$ cat config.mk
export PLATFORM = ihp-sg13g2
export DESIGN_NAME = wb_regbank_semver
export DESIGN_NICKNAME = d
export VERILOG_FILES = /design/src/rtl/wb_regbank_semver.sv
export SDC_FILE = /design/constraint.sdc
export NUM_CORES = 1
export LEC_CHECK = 0
export ABC_AREA = 1
export BUFFER_PORTS_ARGS = -buffer_cell sg13g2_buf_2
export CAP_MARGIN = 20
export CELL_PAD_IN_SITES_DETAIL_PLACEMENT = 1
export CELL_PAD_IN_SITES_GLOBAL_PLACEMENT = 2
export CORE_ASPECT_RATIO = 0.9
export CORE_MARGIN = 20
export CORE_UTILIZATION = 35
export CTS_CLUSTER_SIZE = 5
export DETAILED_ROUTE_END_ITERATION = 8
export PLACE_DENSITY_LB_ADDON = 0.25
export SKIP_LAST_GASP = 1
export SYNTH_ARGS = -nofsm -noshare
export SYNTH_HDL_FRONTEND = slang
export SYNTH_SLANG_ARGS = --single-unit
export TNS_END_PERCENT = 20
$ cat constraint.sdc
create_clock -name clk_i -period 1.2 [get_ports clk_i]
set_clock_uncertainty 0.2 [all_clocks]
set_input_delay 0.12 -clock clk_i [delete_from_list [all_inputs] [get_ports clk_i]]
set_output_delay 0.12 -clock clk_i [all_outputs]
set_load 0.03 [all_outputs]
$ cat src/rtl/wb_regbank_semver.sv
// Wishbone classic 32-bit slave: read-only semantic-version word at address 0 plus
// NUM_REGS byte-writable control registers at addresses 1..NUM_REGS, one-cycle ack/err.
module wb_regbank_semver #(
  parameter int unsigned ADDR_W    = 3,
  parameter int unsigned NUM_REGS  = 4,
  parameter logic [7:0]  VER_MAJOR = 8'd1,
  parameter logic [7:0]  VER_MINOR = 8'd2,
  parameter logic [7:0]  VER_PATCH = 8'd3,
  parameter logic [31:0] RESET_VAL = 32'h0
) (
  input  logic                     clk_i,
  input  logic                     rst_n_i,
  input  logic                     wb_cyc_i,
  input  logic                     wb_stb_i,
  input  logic [ADDR_W+1:2]        wb_adr_i,
  input  logic [3:0]               wb_sel_i,
  input  logic                     wb_we_i,
  input  logic [31:0]              wb_dat_i,
  output logic                     wb_ack_o,
  output logic                     wb_err_o,
  output logic                     wb_rty_o,
  output logic                     wb_stall_o,
  output logic [31:0]              wb_dat_o,
  output logic [32*NUM_REGS-1:0]   regs_o,
  output logic [NUM_REGS-1:0]      wr_pulse_o
);

  if (NUM_REGS < 1 || NUM_REGS > (2**ADDR_W) - 1) begin : g_bad_cfg
    $error("wb_regbank_semver: NUM_REGS must be in 1..2**ADDR_W-1");
  end

  localparam logic [ADDR_W+1:2] LAST = ADDR_W'(NUM_REGS);

  logic [31:0]       regs [NUM_REGS];
  logic              rip, wip;
  logic              ack_q, err_q, rsp_rd;
  logic [ADDR_W+1:2] rd_adr, wr_adr;
  logic              wr_go;
  logic [31:0]       wr_dat;
  logic [3:0]        wr_sel;

  logic en, rd_req, wr_req, rd_ok, wr_ok, rsp_done;

  assign en       = wb_cyc_i & wb_stb_i;
  assign rd_req   = en & ~wb_we_i & ~rip;
  assign wr_req   = en & wb_we_i & ~wip;
  assign rd_ok    = (wb_adr_i <= LAST);
  assign wr_ok    = (wb_adr_i != '0) && (wb_adr_i <= LAST);
  assign rsp_done = ack_q | err_q;

  // Request captured here; its response and any register commit happen one cycle later.
  always_ff @(posedge clk_i or negedge rst_n_i) begin
    if (!rst_n_i) begin
      rip        <= 1'b0;
      wip        <= 1'b0;
      ack_q      <= 1'b0;
      err_q      <= 1'b0;
      rsp_rd     <= 1'b0;
      rd_adr     <= '0;
      wr_adr     <= '0;
      wr_go      <= 1'b0;
      wr_dat     <= '0;
      wr_sel     <= '0;
      wr_pulse_o <= '0;
      for (int unsigned k = 0; k < NUM_REGS; k++) regs[k] <= RESET_VAL;
    end else begin
      rip    <= rd_req | (rip & ~rsp_done);
      wip    <= wr_req | (wip & ~rsp_done);
      ack_q  <= (rd_req & rd_ok) | (wr_req & wr_ok);
      err_q  <= (rd_req & ~rd_ok) | (wr_req & ~wr_ok);
      rsp_rd <= rd_req & rd_ok;
      wr_go  <= wr_req & wr_ok;
      if (rd_req) rd_adr <= wb_adr_i;
      if (wr_req) begin
        wr_adr <= wb_adr_i;
        wr_dat <= wb_dat_i;
        wr_sel <= wb_sel_i;
      end
      wr_pulse_o <= '0;
      if (wr_go) begin
        for (int unsigned k = 0; k < NUM_REGS; k++) begin
          if (wr_adr == ADDR_W'(k + 1)) begin
            wr_pulse_o[k] <= 1'b1;
            for (int unsigned b = 0; b < 4; b++) begin
              if (wr_sel[b]) regs[k][8*b +: 8] <= wr_dat[8*b +: 8];
            end
          end
        end
      end
    end
  end

  // Read data is muxed from live registers so a commit ending the request cycle is seen.
  always_comb begin
    wb_dat_o = '0;
    if (ack_q && rsp_rd) begin
      if (rd_adr == '0) wb_dat_o = {8'h00, VER_MAJOR, VER_MINOR, VER_PATCH};
      for (int unsigned k = 0; k < NUM_REGS; k++) begin
        if (rd_adr == ADDR_W'(k + 1)) wb_dat_o = regs[k];
      end
    end
  end

  always_comb begin
    regs_o = '0;
    for (int unsigned k = 0; k < NUM_REGS; k++) regs_o[32*k +: 32] = regs[k];
  end

  assign wb_ack_o   = ack_q;
  assign wb_err_o   = err_q;
  assign wb_rty_o   = 1'b0;
  assign wb_stall_o = en & ~rsp_done;

endmodule

After elaboration in Yosys (flattened, before gate mapping):

Cells that the tools add are included.
Widths: inputs -> output; s select.

* bits in registers: 180
* latch bits: 0
* bits in writable memories: 0
* bits in read-only memories: 0
* bits of input ports: 44
* output and inout bits: 168
* logic and storage cells: 90
* memories kept: 0

* $add $sub $neg: 0
* $mul: 0
* div/mod/pow operators: 0
* $lt $le $gt $ge: 1
* equal/unequal tests: 8
* shifts and indexed selects: 0
* muxes and demuxes: 11
* bitwise logic cells: 23
* reductions and logical operators: 20

Operators by type and width (number)
* $mux 32: 5
* $reduce_and 3->1: 16
* $mux 17: 1
* $and 1x1->1: 12
* $eq 3x2->1 const B: 4
* $eq 3x1->1 const B: 2
* $eq 3x3->1 const B: 2
* $not 1->1: 6
* $or 1x1->1: 5
* $mux 1: 4
* $mux 4: 1
* $le 3x3->1 const B: 1
* $logic_not 3->1: 1
* $reduce_bool 3->1: 1
* $logic_and 1x1->1: 2

Longest topological paths before layout:

Gate-level depths: netlist of the first run.

* word-level depth: 7
* gate-level depth with buffers: 7
* mapped depth without buffers: 6

Worst setup path after synthesis of the first run:

Ideal clock, no wire load.

* path type: register to output
* start: reg rd_adr[2] (netlist name)
* end: out wb_dat_o[0]
* data arrival time: 0.857 ns
* data required time: 0.880 ns
* slack: 0.023 ns
* cell stages (with the launch flop): 8
* path buffers: 1
* path through: dfrbpq_1 inv_2 nor2_2 buf_8 nand3_1 nand2_1 nor2_1 nor2b_1

* cells in the longest elaborated chain, start to end: 7
* elaborated cells on any way between the ends: 11
* classes of those cells: 4 x eq/ne; 6 x mux; 1 x reduce/logical

Ends and longest elaborated chain
* from (decl): RTL line 37 `logic [ADDR_W+1:2] rd_adr, wr_adr;`
* from (signal assigned): RTL line 73 `if (rd_req) rd_adr <= wb_adr_i;`
* $logic_not 3->1: RTL line 97 `if (rd_adr == '0) wb_dat_o = {8'h00, VER_MAJOR, VER_MINOR, VER_PATCH};`
* $mux 17: RTL line 97
* $mux 32 (3 in a row): RTL line 99 `if (rd_adr == ADDR_W'(k + 1)) wb_dat_o = regs[k];`
* $mux 32 (*): RTL line 99
* $mux 32 (*): RTL line 96 `if (ack_q && rsp_rd) begin`
* to (decl): RTL line 23 `output logic [31:0] wb_dat_o,`

Every way passes the cells marked *; elsewhere a longest branch is shown, timed or not.

Final worst setup path of the first run:

* start: reg rd_adr[2] (netlist name)
* end: out wb_dat_o[11]

* cells in the longest elaborated chain, start to end: 6
* elaborated cells on any way between the ends: 9
* classes of those cells: 4 x eq/ne; 5 x mux

Ends and longest elaborated chain (RTL line)
* $eq 3x1->1: 99
* $mux 32 (3 in a row): 99
* $mux 32 (*): 99
* $mux 32 (*): 96

Marks and branches as above.

==> out/metrics.yaml, run 1 <==
run_status:
  status: "finished with violations"
  violations: "max-fanout violations, negative setup slack"
logic_synthesis:
  syn_avg_cell_area_sq_um: 15.5
  ys_ff_latch: 180
  netlist_area_sq_um: 16400
  synth_nets: 1107
  synth.yosys.warnings: 1
  syn_inst: 1063
  yosysSeqAreaShare_pct: 53.7
  ys_types: 22
floorplan:
  chipWidth_um: 268
  initial_utilization_pct: 36.0
  die_h_um: 246
  core_sq_um: 45700
  rows: 53
  die-area_sq_um: 65900
  io_pins: 212
  taps: 0
critical_path:
  path_class: "register to output port"
  crit_path_end_kind: "output port"
  cp.required_ns: 0.88
  worstSetupStartpointType: "register"
  crit_fanout: 5
  rrSetupSlack_ns: -0.06
  rr_worst_depth: 7
  r2r_end: "regs_o[84]"
  timing.rr.start: "wr_adr[2]"
  arrival_ns: 1.31
routing:
  drtPass1Iterations: 4
  drt-total-wl_um: 47100
  drtAntennaViolNets: 0
  drc_errors: 0
  avgRoutedWirePerCell_um: 31.6
  viasPerCell: 5.60
  vias: 8350
  drt-initial-drc-count: 378
sta:
  fmaxAchievable_mhz: 614
  finalSetupViolCount: 90
  holdWs_ns: 0.0956
  fin_ws_ns: -0.430
  drv_fanout: 1
  drv_slew: 0
  fin_crit_sh_pct: 136
  hold_viol: 0
  worstMarginPinSlew_ns: 0.255
  relSlewSlack_pct: 89.8
  rsz0062_at_grt: "true"
  period_needed_ns: 1.63
finish:
  finalNonFillerCells: 1492
  post-route-util_pct: 50.2
  drive_above_1_share_pct: 36.1
  syn_to_final_growth_pct: 39.6
  diodes: 0
  design_area_sq_um: 22900
  final_nets: 1526
pwr:
  p_sw_mw: 6.90
  intPower_mw: 17.2
  leakage_nw: 1480
  power_density_nw_per_um2: 1050
  p_clk_share_pct: 24.9
  worst_ir_drop_vdd_mv: 25.3
  swShare_pct: 28.6
  pwr-share-comb_pct: 27.0
  p_seq_share_pct: 48.1
clock_tree:
  clkTransAtPathRegs_ns: 0.03
  htree_num_levels: 5
  clkLatencyLatePin_ns: 0.37
  numCtsBuffers: 49
  cts_tree: "done"
  cts_root_buffer: "buf_8"
  cts_sinks: 180
  clockBufferDepth: 3
global_route:
  grt_usage_pct: 9.30
  grt-ovfl-total: 0
  grt_pass1_wl_um: 70100
  antenna_found_initial: 0
  grt_pass1_vias: 9093
  grt_start_max_net_pins: 17
placement:
  hpwl_um: 35900
  placed_cells: 1372
  place_area_sq_um: 19500
  port-buffer-count: 210
  dpl_worst_slack_ns: -0.0953
  place.gp.congestion: 0.548
job:
  drv_cap: 0
worst_hold_path:
  hold_depth: 4
  worstHoldPathType: "input port to register"
  min_to: "wr_sel[3]"
  min_from: "wb_sel_i[3]"
[flip-flops by register name, indices dropped and copies added, names as in the netlist]
name / count
regs_o: 128
wr_dat: 32
wr_pulse_o: 4
wr_sel: 4
rd_adr: 3
wr_adr: 3
rip: 1
rsp_rd: 1
wb_ack_o: 1
wb_err_o: 1
wip: 1
wr_go: 1
[power by group through the flow]
stage / logic (mW) / clock network (mW) / registers, mW
after floorplan: 2.32 / 0 / 12.0
final: 6.52 / 6.01 / 11.6
after global placement: 5.72 / 0 / 11.7
after global routing: 7.04 / 6.33 / 11.8
after detailed placement: 5.81 / 0 / 11.7
after CTS: 6.18 / 6.06 / 11.6
[synth_stat cells, drive strengths merged]
cell type / count / area share [%]
a21oi: 7 / 0.39
buf: 66 / 5.5
dfrbpq: 180 / 54
inv: 82 / 2.7
nand2: 371 / 18
nand2b: 2 / 0.11
nand3: 189 / 10
nand4: 1 / 0.066
nor2: 50 / 2.4
nor2b: 32 / 2.4
nor3: 5 / 0.50
o21ai: 75 / 4.1
or2: 1 / 0.055
tielo: 1 / 0.044
xnor2: 1 / 0.088
[metal layers]
layer   track usage [%]  wire [um]  up-vias
Metal1                -          -     4390
Metal2             22.9      25600     3891
Metal3             15.1      21000       67
Metal4                0        496        2
Metal5                0          7        -
[worst max-delay path, cell delays in order, from the launching register on]
cell and delay, ns:
dfrbpq_2 0.21, inv_4 0.04, nor3_2 0.17, buf_8 0.15
buf_16 0.08, nand2_2 0.04, nand2_2 0.04, nor2_2 0.05
nor2b_2 0.07, buf_8 0.09
[stage by stage]
stage / power (mW) / setup TNS [ns]
after floorplan: 14.3 / 0
after global placement: 17.4 / -1.82
after detailed placement: 17.5 / -4.73
after CTS: 23.9 / -17.58
after global routing: 25.2 / -23.63
final: 24.1 / -14.69
[cell usage in the layout (no fill, tap or decap)]
cell type / count
buf_16: 26
dfrbpq_2: 5
nor2_2: 36
nand2_2: 89
buf_8: 100
tielo: 1
xnor2_1: 1
or2_1: 1
inv_4: 1
dfrbpq_1: 175
nand4_1: 1
buf_2: 221
nor2_1: 14
buf_4: 23
nand3_1: 189
nor3_2: 5
nor2b_1: 3
inv_1: 90
buf_1: 70
nor2b_2: 29
nand2b_1: 2
nand2_1: 282
a21oi_1: 7
o21ai_1: 75
dlygate4sd3_1: 43
inv_2: 3
[area by class of cell]
type | instances | area, sq um
inverters | 82 | 457
flip-flops and latches | 180 | 8830
fillers | 3080 | 22700
clock buffers | 49 | 1500
clock inverters | 12 | 65.3
repair buffers | 434 | 5580
tie cells | 1 | 7.26
multi-input cells | 734 | 6500
[worst max-delay path by stage]
stage / end / slack, ns / from
3_5_place_dp: regs_o[35] / -0.1 / wr_adr[2]
6_report: wb_dat_o[11] / -0.43 / rd_adr[2]
5_1_grt: wb_dat_o[11] / -0.52 / rd_adr[2]
2_1_floorplan: wb_dat_o[0] / 0.02 / rd_adr[2]
3_3_place_gp: wb_dat_o[5] / -0.07 / rd_adr[4]
4_1_cts: wb_dat_o[8] / -0.44 / rd_adr[4]
[timing repair]
action / in CTS / in global routing
setup buffers: 3 / 13
setup endpoints to repair: 133 / 175
pin swaps: 7 / 16
endpoints found under the hold margin: 51 / 0
resized for setup: 66 / 96
hold buffers: 43 / 0
[kinds of logic after synthesis]
group           after synthesis  synth area share [%]
other cells                   1                0.0442
simple gates                651                  33.5
xor+xnor                      1                0.0883
compound gates               82                  4.53
flops                       180                  53.7
buf+inv                     148                  8.21
No activity file was read; power rests on OpenSTA's default activity.
==> inputs of run 2 (changes only) <==
==> constraint.sdc (replaced) <==
create_clock -name clk_i -period 1.2 [get_ports clk_i]
set_clock_uncertainty 0.2 [all_clocks]
set_input_delay 0.18 -clock clk_i [delete_from_list [all_inputs] [get_ports clk_i]]
set_output_delay 0.18 -clock clk_i [all_outputs]
set_load 0.03 [all_outputs]
==> run 2 against run 1 <==
The run ends with negative hold slack, max-fanout violations, negative setup slack unresolved. Count of clock-buffer cells in the layout did not move. Combinational power rose by 5.7%. Final cell count rose by 2.2%. Sequential share of layout area fell by 1.1 points. Sequential power barely moved. Register-to-register slack improved by 0.02 ns. Critical path depth rose by 2. Critical endpoint is now wb_dat_o[14]. Non-clock buffer count rose by 33. Largest power group unchanged. Utilization rose by 1.5 points. Die area did not move. Power rose by 1.6%. Worst setup slack got worse by 0.10 ns.
==> out/metrics.yaml, run 2 (same netlist as run 1, synthesis figures left out) <==
run_status:
  status: "finished with violations"  # unchanged
  violations: "negative hold slack, max-fanout violations, negative setup slack"  # was max-fanout violations, negative setup slack
placement:
  hpwl_um: 35900  # about the same
  dpl_worst_slack_ns: -0.146  # was -0.0953 ns
  place.gp.congestion: 0.537  # was 0.548
  port-buffer-count: 210  # unchanged
finish:
  diodes: 0  # unchanged
  final_common_cell: "nand2_1"  # unchanged
  largest_reg_flops: 128  # unchanged
  post-route-util_pct: 51.7  # was 50.2%
  final_cell_mix: "nand2_1 (280), buf_2 (226), nand3_1 (189), dfrbpq_1 (173), buf_8 (126)"  # was nand2_1 (282), buf_2 (221), nand3_1 (189), dfrbpq_1 (175), buf_8 (100)
  drive_above_1_share_pct: 37.6  # was 36.1%
  final_nets: 1559  # was 1526
  syn_to_final_growth_pct: 43.8  # was 39.6%
sta:
  hold_viol: 2  # was 0
  rsz0062_at_grt: "true"  # unchanged
  relSlewSlack_pct: 89.9  # was 89.8%
  finalSetupViolCount: 82  # was 90
  holdWs_ns: -0.0324  # was 0.0956 ns
  fmaxAchievable_mhz: 577  # was 614 MHz
  worstMarginPinSlew_ns: 0.254  # was 0.255 ns
  drv_fanout: 1  # unchanged
  drv_slew: 0  # unchanged
  fin_ws_ns: -0.532  # was -0.430 ns
  period_needed_ns: 1.73  # was 1.63 ns
  fin_crit_sh_pct: 144  # was 136%
pwr:
  p_seq_share_pct: 47.5  # was 48.1%
  worst_ir_drop_vdd_mv: 18.9  # was 25.3 mV
  p_clk_share_pct: 24.4  # was 24.9%
  intPower_mw: 17.6  # was 17.2 mW
  pwr-share-comb_pct: 28.1  # was 27.0%
  p_sw_mw: 6.94  # was 6.90 mW
  power_density_nw_per_um2: 1040  # was 1050 nW/um^2
  leakage_nw: 1460  # was 1480 nW
  swShare_pct: 28.3  # was 28.6%
  finalPower_mw: 24.5  # was 24.1 mW
floorplan:
  core_sq_um: 45700  # unchanged
  die_h_um: 246  # unchanged
  die-area_sq_um: 65900  # unchanged
  initial_utilization_pct: 36.0  # unchanged
  chipWidth_um: 268  # unchanged
  io_pins: 212  # unchanged
  rows: 53  # unchanged
  taps: 0  # unchanged
clock_tree:
  numCtsBuffers: 49  # unchanged
  htree_num_levels: 5  # unchanged
  cts_tree: "done"  # unchanged
  clockBufferDepth: 3  # unchanged
  cts_root_buffer: "buf_8"  # unchanged
  cts_sinks: 180  # unchanged
  hold_buffers: 43  # unchanged
  clkTransAtPathRegs_ns: 0.03  # about the same
  clkLatencyLatePin_ns: 0.37  # about the same
global_route:
  grt_start_max_net_pins: 17  # unchanged
  grt_pass1_wl_um: 69600  # was 70100 um
  busiest_layer: "Metal2"  # unchanged
  antenna_found_initial: 0  # unchanged
  grt_pass1_vias: 9177  # was 9093
  grt-ovfl-total: 0  # unchanged
  grt_usage_pct: 9.14  # was 9.30%
  grt.metal4_usage_pct: 0  # unchanged
  grtUsagemetal3_pct: 15.0  # was 15.1%
  use_metal2_pct: 22.4  # was 22.9%
routing:
  avgRoutedWirePerCell_um: 30.7  # was 31.6 um
  drtAntennaViolNets: 0  # unchanged
  drtPass1Iterations: 4  # unchanged
  vias: 8433  # was 8350
  drt-initial-drc-count: 317  # was 378
  drc_errors: 0  # unchanged
  viasPerCell: 5.53  # was 5.60
  drt-total-wl_um: 46800  # was 47100 um
critical_path:
  cp.required_ns: 0.82  # was 0.88 ns
  worstSetupStartpointType: "register"  # unchanged
  rrSetupSlack_ns: -0.04  # was -0.06 ns
  path_class: "register to output port"  # unchanged
  arrival_ns: 1.35  # was 1.31 ns
  timing.rr.start: "wr_adr[2]"  # unchanged
  crit_fanout: 8  # was 5
  r2r_end: "regs_o[46]"  # was regs_o[84]
  rr_worst_depth: 7  # unchanged
  crit_path_end_kind: "output port"  # unchanged
worst_hold_path:
  hold_depth: 4  # unchanged
  worstHoldPathType: "input port to register"  # unchanged
  min_from: "wb_stb_i"  # was wb_sel_i[3]
  min_to: "wr_dat[27]"  # was wr_sel[3]
job:
  drv_cap: 0  # unchanged
==> run 2: power groups by stage <==
stage	registers (mW)	clock network (mW)	logic (mW)
2_1_floorplan	12.0	0	2.33
3_3_place_gp	11.7	0	5.80
3_5_place_dp	11.7	0	5.90
4_1_cts	11.6	6.05	6.52
5_1_grt	11.8	6.30	7.43
6_report	11.6	5.99	6.89
==> run 2: what timing repair did <==
action                                  4_1_cts  5_1_grt
gates resized for setup                     102       76
endpoints found under the setup margin      142      205
hold endpoints to repair                     66        1
pin swaps                                    29       24
setup buffers                                 7       27
cloned                                        0        0
==> run 2: critical path: stages (launching register included) <==
cell and delay [ns]:
dfrbpq_2 0.21, inv_4 0.04, buf_1 0.07, nor3_2 0.08, buf_2 0.10, buf_8 0.09, buf_16 0.08, nand2_2 0.04
nand2_1 0.06, nor2_2 0.05, nor2b_2 0.07, buf_8 0.09
==> run 2: cell type report <==
cell class | count | area (sq um)
clock buffer | 49 | 1500
clock inverter | 12 | 65.3
fill | 3030 | 22100
inverter | 82 | 457
multi-input combinational | 734 | 6520
sequential | 180 | 8830
tie | 1 | 7.26
timing repair buffer | 467 | 6240
==> run 2: how the worst max path moves through the flow <==
stage,from,endpoint,slack (ns),cells past startpoint
after global placement,rd_adr[3],wb_dat_o[16],-0.12,8
after detailed placement,rd_adr[3],wb_dat_o[16],-0.15,8
final,rd_adr[2],wb_dat_o[14],-0.53,11
after global routing,rd_adr[2],wb_dat_o[17],-0.62,11
after CTS,rd_adr[2],wb_dat_o[16],-0.54,9
after floorplan,rd_adr[3],wb_dat_o[31],-0.002,7
==> run 2: through the flow <==
stage	hold WS [ns]	std cells	instance area, sq um	setup TNS, ns
finish	-0.0324	1525	23600	-17.09
global route	-0.0168	1525	23600	-27.99
CTS	-0.0623	1498	22900	-20.27
detailed placement	0.0911	1387	19900	-6.26
global placement	0.0890	1387	19900	-3.84
floorplan	0.0770	1063	16400	-0.00178
==> run 2: routing by layer <==
metal | up-vias | routed length, um
Metal3 | 66 | 20800
Metal2 | 3912 | 25600
Metal5 | - | 0
Metal4 | 0 | 349
Metal1 | 4455 | -
==> inputs of run 3 (changes only) <==
--- a/config.mk
+++ b/config.mk
@@ -15,8 +15,8 @@
 export CORE_UTILIZATION = 35
 export CTS_CLUSTER_SIZE = 5
 export DETAILED_ROUTE_END_ITERATION = 8
-export PLACE_DENSITY_LB_ADDON = 0.25
-export SKIP_LAST_GASP = 1
+export GPL_ROUTABILITY_DRIVEN = 0
+export PLACE_DENSITY_LB_ADDON = 0.1
 export SYNTH_ARGS = -nofsm -noshare
 export SYNTH_HDL_FRONTEND = slang
 export SYNTH_SLANG_ARGS = --single-unit
==> run 3 against run 2 <==
The run ends with max-fanout violations, negative setup slack unresolved. Worst setup slack better by 0.041 ns. Wire length shrank 1.0%. Non-clock buffer count fell by 20. Power is 0.57% lower. Clock power is essentially flat. Count of clock-buffer cells in the layout rose by 1. Final cell count fell by 1.2%. Global-route usage is essentially flat. Die area unchanged. Cell area down 1.2%. Fmax rose by 2.4%. Flip-flop and latch count stayed put. Largest cell class unchanged.
==> out/metrics.yaml, run 3 (same netlist as run 1, synthesis figures left out) <==
run_status:
  status: "finished with violations"  # unchanged
  violations: "max-fanout violations, negative setup slack"  # was negative hold slack, max-fanout violations, negative setup slack
floorplan:
  initial_utilization_pct: 36.0  # unchanged
  core_sq_um: 45700  # unchanged
  die_h_um: 246  # unchanged
  chipWidth_um: 268  # unchanged
  taps: 0  # unchanged
  io_pins: 212  # unchanged
  die-area_sq_um: 65900  # unchanged
  rows: 53  # unchanged
finish:
  finalNonFillerCells: 1506  # was 1525
  diodes: 0  # unchanged
  final_nets: 1539  # was 1559
  syn_to_final_growth_pct: 42.1  # was 43.8%
  design_area_sq_um: 23300  # was 23600 sq um
  post-route-util_pct: 51.1  # was 51.7%
  final_common_cell: "nand2_1"  # unchanged
  largest_reg_flops: 128  # unchanged
  final_cell_mix: "nand2_1 (289), buf_2 (222), nand3_1 (189), dfrbpq_1 (173), buf_8 (116)"  # was nand2_1 (280), buf_2 (226), nand3_1 (189), dfrbpq_1 (173), buf_8 (126)
  drive_above_1_share_pct: 37.5  # was 37.6%
clock_tree:
  cts_root_buffer: "buf_8"  # unchanged
  clkLatencyLatePin_ns: 0.37  # about the same
  clockBufferDepth: 3  # unchanged
  clkTransAtPathRegs_ns: 0.03  # about the same
  htree_num_levels: 5  # unchanged
  cts_tree: "done"  # unchanged
  numCtsBuffers: 49  # unchanged
  cts_sinks: 180  # unchanged
critical_path:
  path_class: "register to output port"  # unchanged
  max_stage_delay_ns: 0.22  # was 0.21 ns
  cp.required_ns: 0.82  # about the same
  cpMostUsedCell: "nor2_2"  # was buf_8
  critPathSlowestCell: "dfrbpq_2"  # unchanged
  arrival_ns: 1.31  # was 1.35 ns
  crit_path_end_kind: "output port"  # unchanged
  cp.buffers_inverters: 2  # was 6
  worstSetupStartpointType: "register"  # unchanged
  worstPathCellList: "nor2_2, buf_4, nand3_1, nand2_2, nor2_2, nor2b_2, buf_8"  # was inv_4, buf_1, nor3_2, buf_2, buf_8, buf_16, nand2_2, nand2_1, nor2_2, nor2b_2, buf_8
  startpoint: "rd_adr[3]"  # was rd_adr[2]
  crit_fanout: 8  # unchanged
  cp_top_family: "simple AND/OR/NAND/NOR gates"  # was buffers and inverters
  timing.rr.start: "wr_adr[2]"  # unchanged
global_route:
  grt-ovfl-total: 0  # unchanged
  grt_pass1_wl_um: 69100  # was 69600 um
  grt_start_max_net_pins: 17  # unchanged
  grt_usage_pct: 9.10  # was 9.14%
  antenna_found_initial: 0  # unchanged
  grt_pass1_vias: 9066  # was 9177
worst_hold_path:
  worstHoldPathType: "register to register"  # was input port to register
  min_from: "regs_o[63]"  # was wb_stb_i
sta:
  fmaxAchievable_mhz: 591  # was 577 MHz
  finalSetupViolCount: 37  # was 82
  hold_viol: 0  # was 2
  drv_slew: 0  # unchanged
  period_needed_ns: 1.69  # was 1.73 ns
  drv_fanout: 1  # unchanged
  rsz0062_at_grt: "true"  # unchanged
  relSlewSlack_pct: 91.9  # was 89.9%
  worstMarginPinSlew_ns: 0.204  # was 0.254 ns
  fin_ws_ns: -0.491  # was -0.532 ns
  fin_crit_sh_pct: 141  # was 144%
routing:
  vias: 8278  # was 8433
  drtAntennaViolNets: 0  # unchanged
  avgRoutedWirePerCell_um: 30.7  # about the same
  top_layer: "Metal4"  # unchanged
  wl_metal4_um: 118  # was 349 um
  drc_errors: 0  # unchanged
  drt-total-wl_um: 46300  # was 46800 um
  viasPerCell: 5.50  # was 5.53
  metal3_wirelength_um: 20800  # about the same
  drt-initial-drc-count: 300  # was 317
  wl_metal2_um: 25300  # was 25600 um
  drtPass1Iterations: 4  # unchanged
placement:
  placed_cells: 1393  # was 1387
  hpwl_um: 36200  # was 35900 um
  port-buffer-count: 210  # unchanged
  place_area_sq_um: 19900  # about the same
  dpl_worst_slack_ns: -0.189  # was -0.146 ns
pwr:
  leakage_nw: 1470  # was 1460 nW
  finalPower_mw: 24.4  # was 24.5 mW
  power_density_nw_per_um2: 1040  # about the same
  worst_ir_drop_vdd_mv: 19.1  # was 18.9 mV
job:
  drv_cap: 0  # unchanged
## run 3: changes by cell type in the layout (fill, tap and decap cells not counted)
cell and change:
dlygate4sd3_1 +1, buf_4 +10, nor2_1 -5, nand2_2 -9
buf_8 -10, nor2_2 +5, buf_1 -15, buf_16 -1
buf_2 -4, nand2_1 +9
## run 3: final timing paths
check | to | slack [ns] | depth (start not counted)
worst max-delay path | wb_dat_o[6] | -0.49 | 7
worst min-delay path | regs_o[63] | 0.1 | 2
worst max register to register | regs_o[104] | -0.03 | 7
worst min register to register | regs_o[63] | 0.1 | 2
max in group asynchronous | regs_o[31] | 0.23 | 5
min in group asynchronous | regs_o[38] | 0.26 | 3
## run 3: final cells by class
type	instances	area, sq um
fillers	3048	22300
clock inverters	12	65.3
tie cells	1	7.26
clock buffers	50	1510
inverters	82	457
multi-input cells	734	6500
repair buffers	447	5970
flip-flops and latches	180	8830
## run 3: routing by layer
metal | vias to the layer above | track usage [%]
Metal1 | 4415 | -
Metal4 | 0 | 0
Metal5 | - | 0
Metal3 | 29 | 15.0
Metal2 | 3834 | 22.1
## run 3: tightest hold or removal path, stage by stage, from the launching register on
cell	delay, ns
dfrbpq_1	0.18
nand2_1	0.04
nand2_1	0.04
## run 3: power by group
group / internal (mW) / switching, mW
Clock: 4.00 / 2.01
Sequential: 10.4 / 1.23
Combinational: 3.06 / 3.66
## run 3: repair_timing
item / 4_1_cts / 5_1_grt
setup buffers: 3 / 4
gates resized for setup: 134 / 40
hold buffers: 43 / 2
setup endpoints to repair: 118 / 181
hold endpoints to repair: 63 / 2
pin swaps: 9 / 7
## run 3: stage by stage
step,hold slack [ns],setup TNS (ns)
3_3_place_gp,0.0876,-3.54
3_5_place_dp,0.0949,-5.41
4_1_cts,-0.0762,-17.29
2_1_floorplan,0.0770,-0.00178
6_report,0.0988,-14.88
5_1_grt,0.121,-23.04
